[src/rtl/stego_decode_ctrl.sv]
// LSB steganography decode sequencer: reads a pixel ROM bit 0 at a time,
// recovers a length header, then streams the hidden bytes with back-pressure.
module stego_decode_ctrl #(
    parameter int PIXELS   = 41420,
    parameter int ADDR_W   = 16,
    parameter int PIX_W    = 16,
    parameter int LEN_BITS = 16
) (
    input  logic                clk,
    input  logic                rst_n,
    input  logic                start,
    output logic                busy,
    output logic                done,
    output logic                err,
    output logic [LEN_BITS-1:0] msg_len,
    output logic                rom_en,
    output logic [ADDR_W-1:0]   rom_addr,
    input  logic [PIX_W-1:0]    rom_data,
    output logic [7:0]          byte_data,
    output logic                byte_valid,
    input  logic                byte_ready
);
    typedef enum logic [2:0] {
        IDLE, H_RD, H_CAP, B_RD, B_CAP, B_WAIT, FIN
    } state_t;

    localparam int CW = $clog2(LEN_BITS + 1);
    localparam int AW = LEN_BITS + 4;

    state_t              state, next;
    logic [CW-1:0]       hdr_cnt;
    logic [2:0]          bit_cnt;
    logic [LEN_BITS-1:0] byte_cnt;
    logic [7:0]          asm_q;
    logic                pend;

    logic [LEN_BITS-1:0] len_nxt;
    logic [7:0]          asm_nxt;
    logic [AW-1:0]       need;
    logic                hdr_last, ovf, last_idx, out_free;
    logic                hdr_cap, bit_cap, load;
    logic                unused_bits;

    assign len_nxt  = {msg_len[LEN_BITS-2:0], rom_data[0]};
    assign asm_nxt  = {asm_q[6:0], rom_data[0]};
    assign hdr_last = (hdr_cnt == CW'(LEN_BITS - 1));
    // Wide enough that the pixel budget comparison can never wrap
    assign need     = AW'(LEN_BITS) + (AW'(len_nxt) << 3);
    assign ovf      = (need > AW'(PIXELS));
    assign last_idx = (byte_cnt == msg_len - 1'b1);
    assign out_free = !byte_valid || byte_ready;
    assign unused_bits = ^rom_data[PIX_W-1:1];

    always_ff @(posedge clk) begin
        if (!rst_n) state <= IDLE;
        else        state <= next;
    end

    always_comb begin
        next = state;
        unique case (state)
            IDLE:  if (start) next = H_RD;
            H_RD:  next = H_CAP;
            H_CAP: begin
                if (!hdr_last)                     next = H_RD;
                else if (ovf || len_nxt == '0)     next = FIN;
                else                               next = B_RD;
            end
            B_RD:  next = B_CAP;
            B_CAP: begin
                if (bit_cnt != 3'd7)               next = B_RD;
                else if (out_free && !last_idx)    next = B_RD;
                else                               next = B_WAIT;
            end
            B_WAIT: begin
                if (pend) begin
                    if (out_free) next = last_idx ? B_WAIT : B_RD;
                end else if (out_free) begin
                    next = FIN;
                end
            end
            FIN:   next = IDLE;
            default: next = IDLE;
        endcase
    end

    always_comb begin
        hdr_cap = 1'b0;
        bit_cap = 1'b0;
        load    = 1'b0;
        unique case (state)
            H_CAP:  hdr_cap = 1'b1;
            B_CAP: begin
                bit_cap = 1'b1;
                load    = (bit_cnt == 3'd7) && out_free;
            end
            B_WAIT: load = pend && out_free;
            default: ;
        endcase
    end

    always_ff @(posedge clk) begin
        if (!rst_n) begin
            busy       <= 1'b0;
            done       <= 1'b0;
            err        <= 1'b0;
            msg_len    <= '0;
            rom_en     <= 1'b0;
            rom_addr   <= '0;
            byte_data  <= '0;
            byte_valid <= 1'b0;
            hdr_cnt    <= '0;
            bit_cnt    <= '0;
            byte_cnt   <= '0;
            asm_q      <= '0;
            pend       <= 1'b0;
        end else begin
            busy   <= (next != IDLE);
            done   <= (state == FIN);
            rom_en <= (next == H_RD) || (next == B_RD);
            if (state == IDLE) begin
                if (start) begin
                    err      <= 1'b0;
                    msg_len  <= '0;
                    hdr_cnt  <= '0;
                    bit_cnt  <= '0;
                    byte_cnt <= '0;
                    rom_addr <= '0;
                    pend     <= 1'b0;
                end
            end else if (next == H_RD || next == B_RD) begin
                // Advance only when another pixel will really be read
                rom_addr <= rom_addr + 1'b1;
            end
            if (hdr_cap) begin
                msg_len <= len_nxt;
                hdr_cnt <= hdr_cnt + 1'b1;
                if (hdr_last && ovf) err <= 1'b1;
            end
            if (bit_cap) begin
                asm_q   <= asm_nxt;
                bit_cnt <= bit_cnt + 1'b1;
                if (bit_cnt == 3'd7 && !out_free) pend <= 1'b1;
            end
            if (load) begin
                byte_data  <= (state == B_CAP) ? asm_nxt : asm_q;
                byte_valid <= 1'b1;
                byte_cnt   <= byte_cnt + 1'b1;
                pend       <= 1'b0;
            end else if (byte_valid && byte_ready) begin
                byte_valid <= 1'b0;
            end
        end
    end
endmodule

[config.mk]
export PLATFORM = ihp-sg13g2
export DESIGN_NAME = stego_decode_ctrl
export DESIGN_NICKNAME = d
export VERILOG_FILES = /design/src/rtl/stego_decode_ctrl.sv
export SDC_FILE = /design/constraint.sdc
export NUM_CORES = 1
export LEC_CHECK = 0
export ABC_AREA = 1
export BUFFER_PORTS_ARGS = -buffer_cell sg13g2_buf_2
export CAP_MARGIN = 25
export CORE_MARGIN = 30
export CORE_UTILIZATION = 63
export DETAILED_ROUTE_END_ITERATION = 6
export PLACE_DENSITY = 0.88
export SYNTH_ARGS = -nofsm -noshare
export SYNTH_HDL_FRONTEND = slang
export SYNTH_SLANG_ARGS = --single-unit
[constraint.sdc]
create_clock -name clk -period 3.2 [get_ports clk]
set_input_delay 0.64 -clock clk [delete_from_list [all_inputs] [get_ports clk]]
set_output_delay 0.64 -clock clk [all_outputs]
set_load 0.01 [all_outputs]
==> impl_results.md, run 1 <==
- Post-synthesis sequential area ratio: 47.3%
- Footprint of the multi-input gates: 3730 um2
- Setup violators final: 0
- Root Buffer Master: buf_4
- PostCTS Resize Cnt: 0
- Die Y: 175 um
- Initial drt markers: 307
- TritonCTS Sinks: 81
- Clock buffer depth: 2
- Most frequent cells in the layout: 140 x nand2_1, 107 x inv_1, 81 x dfrbpq_1, 81 x tiehi, 77 x nor2_1
- Max Cap Violations: 0
- Sw Pwr: 409 uW
- Req. time, crit path: around 3.4 ns
- Max-fanout violation count: 1
- Crit Path Category: flop to flop
- Layout cell share with drive strength beyond 1: 11.3%
- Worst path top cell family by delay: simple AND/OR/NAND/NOR gates
- YS warnings: 1
- Status: finished with violations
- First-pass GRT wire length: 25.1 mm
- Syn Area/Cell: around 14 um2
- Detailed Route WL: 15.5 mm
- CP Capture Type: flop
- # H-tree levels: 4
- Sw Share: 18.0%
- Total power draw: 2270 uW
- DR vias: 4257
- Setup bufs post-CTS: 0
- Die width: approximately 180 um
- Vias in the first global route: 4173
- 1st-pass router iterations: 4
- Initial Util: 64.5%
- Final period util: between 70% and 80%
- Nets@finish: 794
- DP HPWL: approximately 12 mm
- Tap cells: 0
- Final ANT Viol Nets: 0
- Post-synthesis cell type count: 27
- Largest net degree at the start of global routing: 17
- Crit-path slowest cell: nand4_1
- Clk pin slew, worst setup/hold paths: 0.04 ns
- Commonest non-fill, non-tap cell in the layout: nand2_1
- Pwr Density: 228 nW/um2
- Max Fclk: ~430 MHz
- Clk_skew: 0.00402 ns
- Register share of total power: a little over three fifths
- Failing checks: max-fanout violations
- Syn Inst Count: 617
- Filler cell count: ~590
- Global-route usage over all layers: 6.93%
- Clock latency on the worst-skew pair: about 0.33 ns
- Fin Setup TNS: 0 ns
- Crit path DAT: 2.54 ns
- Worst Tran Pin Value: 0.392 ns
- # IOs: 65
- Post-place setup slack: between 0.8 and 0.9 ns
- Synthesized area: 8390 um2
- Critical Path Max Stage Delay: between 0.3 and 0.4 ns
- Residual DRC: 0
- Register area: ~4000 um2
- # diodes: 0
- Minimum clock period: between 2 and 2.5 ns
- Slew Limit Fails: 0
- RSZ-0062 raised after global routing: false
- Total CTS buffers: 17
- Clock Power Share: 29.5%
- GPL Wtd Cong: 0.506
- Die Area: 30800 um2
- Critical-path cell list: nor2_2 -> nand4_1 -> nor3_2 -> nand3b_1 -> nand2_1 -> nand2_1 -> xnor2_1 -> nand2_1 -> nor2_1 -> nor3_1 -> nor2b_2 -> nand2_2 -> nand2_2 -> inv_4 -> buf_1 -> nor2_2 -> nor2_1
- P_int: 1860 uW
- CP max FO: 8
- Port Buffer Count: 49
- CTS tree: built
- Count of final hold-check violations: 0
- Critical path's most frequent cell: nand2_1
- Initial antenna violation count: 0
- Area grow syn2layout: 18.4%
- Final WS setup: 0.867 ns
- Finished Core Util: 76.3%
- Worst Hold Class: flop to flop
- GRT Residual Overflow: 0
- Cell row count: 30
- CP bufs+invs: 2
- Core area: 13000 um2
- Leak: 0.238 uW
- Via-to-Cell Ratio: between 5 and 6
- Logic gate share of total power: 7.7%
- CP startpoint kind: flop
- WL per Instance: ~20 um
- Slew margin rel.: a little over four fifths
- Hold Buf Count CTS: 0
- Post-synthesis register bit count: 81
- Peak VDD IR: 5300 uV
synthesized netlist by cell type (all sizes together):
master	instances	area share (%)
nand2b	11	1.2
dfrbpq	81	47
nand3b	1	0.15
nor4	3	0.39
tiehi	1	0.087
nand4	5	0.65
buf	20	2.0
nand3	44	4.8
a221oi	15	2.6
nor2	93	8.7
o21ai	18	1.9
nor2b	5	0.58
xnor2	19	3.3
nor3	6	0.74
a21oi	31	3.4
inv	93	6.1
or3	1	0.15
a22oi	25	3.2
or2	1	0.11
nand2	144	13
path summary, 6_finish.rpt:
| kind | cells past startpoint | endpoint | from | slack, ns |
|---|---|---|---|---|
| max | 17 | rom_addr[9]$_SDFFE_PN0P_ | msg_len[1]$_SDFFE_PN0P_ | 0.87 |
| min | 2 | byte_data[6]$_SDFFE_PN0P_ | byte_data[6]$_SDFFE_PN0P_ | 0.30 |
| max reg2reg | 17 | rom_addr[9]$_SDFFE_PN0P_ | msg_len[1]$_SDFFE_PN0P_ | 0.87 |
| min reg2reg | 2 | byte_data[6]$_SDFFE_PN0P_ | byte_data[6]$_SDFFE_PN0P_ | 0.30 |
registers in the layout, indices dropped and copies added (netlist names), 3 cells and up:
name,flops
byte_cnt,16
msg_len,16
rom_addr,16
asm_q,8
byte_data,8
hdr_cnt,5
bit_cnt,3
state,3
per-layer routing:
layer | vias up | global-route usage, % | wire length, um
Metal1 | 2298 | - | -
Metal2 | 1846 | 18.0 | 8340
Metal3 | 110 | 10.5 | 6540
Metal4 | 3 | 0.115 | 655
Metal5 | - | 0 | 22
cell families (layout without fill, tap and decap cells):
group           after synthesis  count (layout)  synth area share (%)
simple gates                314             314                  30.1
buf+inv                     113             203                  8.11
compound gates               89              89                  11.1
flops                        81              81                  47.3
xor+xnor                     19              19                  3.29
other cells                   1              81                0.0865
worst reg2reg max path: stages, from the launching register on:
cell	delay, ns
dfrbpq_1	0.23
nor2_2	0.12
nand4_1	0.36
nor3_2	0.23
nand3b_1	0.16
nand2_1	0.06
nand2_1	0.10
xnor2_1	0.11
nand2_1	0.04
nor2_1	0.05
nor3_1	0.12
nor2b_2	0.06
nand2_2	0.06
nand2_2	0.09
inv_4	0.07
buf_1	0.23
nor2_2	0.06
nor2_1	0.07
metrics by stage:
stage                     cell area [um2]  std cells  hold slack [ns]
after CTS                            9930        787            0.301
final                                9930        787            0.301
after detailed placement             9460        755            0.290
after floorplan                      8970        697            0.269
after global placement               9460        755            0.284
after global routing                 9930        787            0.314
layout make-up:
class                           count  share of cell area (%)
Sequential cell                    81                    40.0
Multi-Input combinational cell    422                    37.6
Timing Repair Buffer               78                    6.60
Tie cell                           81                    5.92
Inverter                           93                    5.15
Clock buffer                       17                    3.95
Clock inverter                     15                   0.822
power groups by stage:
stage,sequential (uW),combinational (uW),clock (uW)
2_1_floorplan,1440,117,0
3_3_place_gp,1440,167,0
3_5_place_dp,1440,174,0
4_1_cts,1420,174,684
5_1_grt,1430,198,724
6_report,1420,174,670
(Power assumes the default switching activity.)
==> run 2, diff against run 1 <==
--- a/config.mk
+++ b/config.mk
@@ -9,9 +9,9 @@
 export BUFFER_PORTS_ARGS = -buffer_cell sg13g2_buf_2
 export CAP_MARGIN = 25
 export CORE_MARGIN = 30
-export CORE_UTILIZATION = 63
+export CORE_UTILIZATION = 53
 export DETAILED_ROUTE_END_ITERATION = 6
-export PLACE_DENSITY = 0.88
+export PLACE_DENSITY = 0.79
 export SYNTH_ARGS = -nofsm -noshare
 export SYNTH_HDL_FRONTEND = slang
 export SYNTH_SLANG_ARGS = --single-unit
==> constraint.sdc (replaced) <==
create_clock -name clk -period 2 [get_ports clk]
set_input_delay 0.4 -clock clk [delete_from_list [all_inputs] [get_ports clk]]
set_output_delay 0.4 -clock clk [all_outputs]
set_load 0.01 [all_outputs]
==> run 2 against run 1 <==
Net effect: the run still ends with max-fanout violations unresolved; non-clock buffer count increased by 34; final area increased by 4.9%; power increased by 63%; routed wire length increased by 6.2%; global-route usage decreased by 0.63 points; via count increased by 2.8%; sequential power increased by 61%; die area increased by 12%; critical path type unchanged; largest power group unchanged.
==> impl_results.md, run 2 (synthesis gave the netlist of run 1 again) <==
- Status: finished with violations
- Failing checks: max-fanout violations
- Max-fanout violation count: 1
- Most Used Layer, Global Route: Metal2
- Peak VDD IR: 8090 uV
- Footprint of the multi-input gates: 3870 um2
- Non-Filler Instances: 821
- Final ANT Viol Nets: 0
- Vias in the first global route: 4291
- Initial antenna violation count: 0
- Clk pin slew, worst setup/hold paths: 0.04 ns
- Largest net degree at the start of global routing: 17
- Worst Hold Class: primary input to flop
- WL per Instance: 20.1 um
- Tap cells: 0
- Core area: 15600 um2
- Residual DRC: 0
- Filler cell count: 816
- 1st-pass router iterations: 4
- Die Area: 34500 um2
- Nets@finish: just over 800
- Metal2 usage: 16.2%
- Most frequent cells in the layout: 127 x nand2_1, 107 x inv_1, 81 x tiehi
- Port Buffer Count: 49
- Max Cap Violations: 0
- Worst Tran Pin Value: 0.270 ns
- CP Capture Type: flop
- CP max FO: 8
- Clock latency on the worst-skew pair: around 0.34 ns
- Layout cell share with drive strength beyond 1: 16.2%
- GRT Residual Overflow: 0
- DP HPWL: 12.7 mm
- Slew Limit Fails: 0
- Clk_skew: 0.00596 ns
- Grt Metal3 use: 9.69%
- Crit Path Category: flop to flop
- CTS tree: built
- Final WS setup: between 0.06 and 0.07 ns
- Setup violators final: 0
- Global-route usage over all layers: 6.30%
- Crit path DAT: 2.16 ns
- Total CTS buffers: 17
- Detailed Route WL: 16.5 mm
- DR vias: 4375
- First-pass GRT wire length: approximately 25 mm
- Metal2 Wirelength: 8.85 mm
- Max Fclk: 516 MHz
- Detail Route Metal3 WL: about 7 mm
- Hold_ws: 0.283 ns
- RSZ-0062 raised after global routing: true
- # IOs: 65
- Cell row count: 33
- Root Buffer Master: buf_4
- Area grow syn2layout: 24.2%
- Placed cell count: 775
- Minimum clock period: 1.94 ns
- Metal4 Track Usage GR: 0.0260%
- Die Y: between 150 and 200 um
- Post-place setup slack: 0.0479 ns
- GPL Wtd Cong: 0.505
- CP startpoint kind: flop
- Metal4 WL: 662 um
- Via-to-Cell Ratio: 5.33
- # H-tree levels: 4
- Pwr Density: approximately 350 nW/um2
- Total power draw: 3690 uW
- Commonest non-fill, non-tap cell in the layout: nand2_1
- Register area: 3970 um2
- Finished Core Util: 66.7%
- Req. time, crit path: 2.22 ns
- Final period util: 97.0%
- Die width: 186 um
- Slew margin rel.: roughly nine tenths
- Initial Util: 53.7%
- TritonCTS Sinks: 81
- # diodes: 0
- Leak: about 0.37 uW
- Regs by FF count: byte_cnt: 16 flops, msg_len: 16 flops, rom_addr: 16 flops
- Count of final hold-check violations: 0
- Initial drt markers: between 200 and 250
- Clock buffer depth: 2
[run 2: changes by cell type in the layout (fill, tap and decap cells not counted), moves of 2 or more]
cell,before,now
buf_1,29,57
buf_16,0,2
buf_2,49,51
dfrbpq_1,81,78
dfrbpq_2,0,3
nand2_1,140,127
nand2_2,4,17
nor2_1,77,58
nor2_2,16,35
[run 2: area by class of cell]
cell class              count  area share [%]
flip-flops and latches     81            38.1
multi-input cells         422            37.1
repair buffers            112            9.65
tie cells                  81            5.64
inverters                  93            4.91
clock buffers              17            3.76
clock inverters            15           0.784
[run 2: final timing paths]
path,from,endpoint,slack (ns),cells after the start
worst max-delay path,msg_len[1]$_SDFFE_PN0P_,rom_addr[3]$_SDFFE_PN0P_,0.06,18
worst min-delay path,rst_n,hdr_cnt[3]$_SDFFE_PN0P_,0.28,3
worst max register to register,msg_len[1]$_SDFFE_PN0P_,rom_addr[3]$_SDFFE_PN0P_,0.06,18
worst min register to register,state[0]$_SDFF_PN0_,done$_SDFF_PN0_,0.30,1
[run 2: report_power, final]
part	internal (uW)	switching [uW]	total (uW)
combinational	126	196	322
clock	626	457	1080
sequential	2250	28.8	2280
total	3000	682	3690
[run 2: routing by layer]
layer   vias to the layer above  part of all wire, %
Metal1                     2363                    -
Metal2                     1891                   54
Metal3                      121                   42
Metal4                        0                  4.0
Metal5                        -                    0
[run 2: repair_timing]
item	in CTS	in global routing
setup buffers	0	14
hold buffers	0	0
endpoints found under the setup margin	0	20
resized for setup	0	47
[run 2: through the flow]
step                      setup TNS (ns)  instance area [um2]
after floorplan                        0                 8970
after global placement                 0                 9620
after detailed placement               0                 9620
after CTS                              0                10100
after global routing               -1.86                10400
final                                  0                10400
[run 2: worst max-delay path: stages, from the launching register on]
cell	delay [ns]
dfrbpq_2	0.19
nor2_2	0.09
nand4_1	0.11
buf_2	0.13
nor3_2	0.19
nand3_1	0.14
nand2_1	0.05
nand2_1	0.07
xnor2_1	0.13
inv_1	0.04
nand2_1	0.06
nor2_2	0.08
nor3_2	0.04
nor2b_2	0.07
nand2_2	0.12
buf_4	0.13
nand3_1	0.05
nand2_1	0.07
nor2_2	0.06
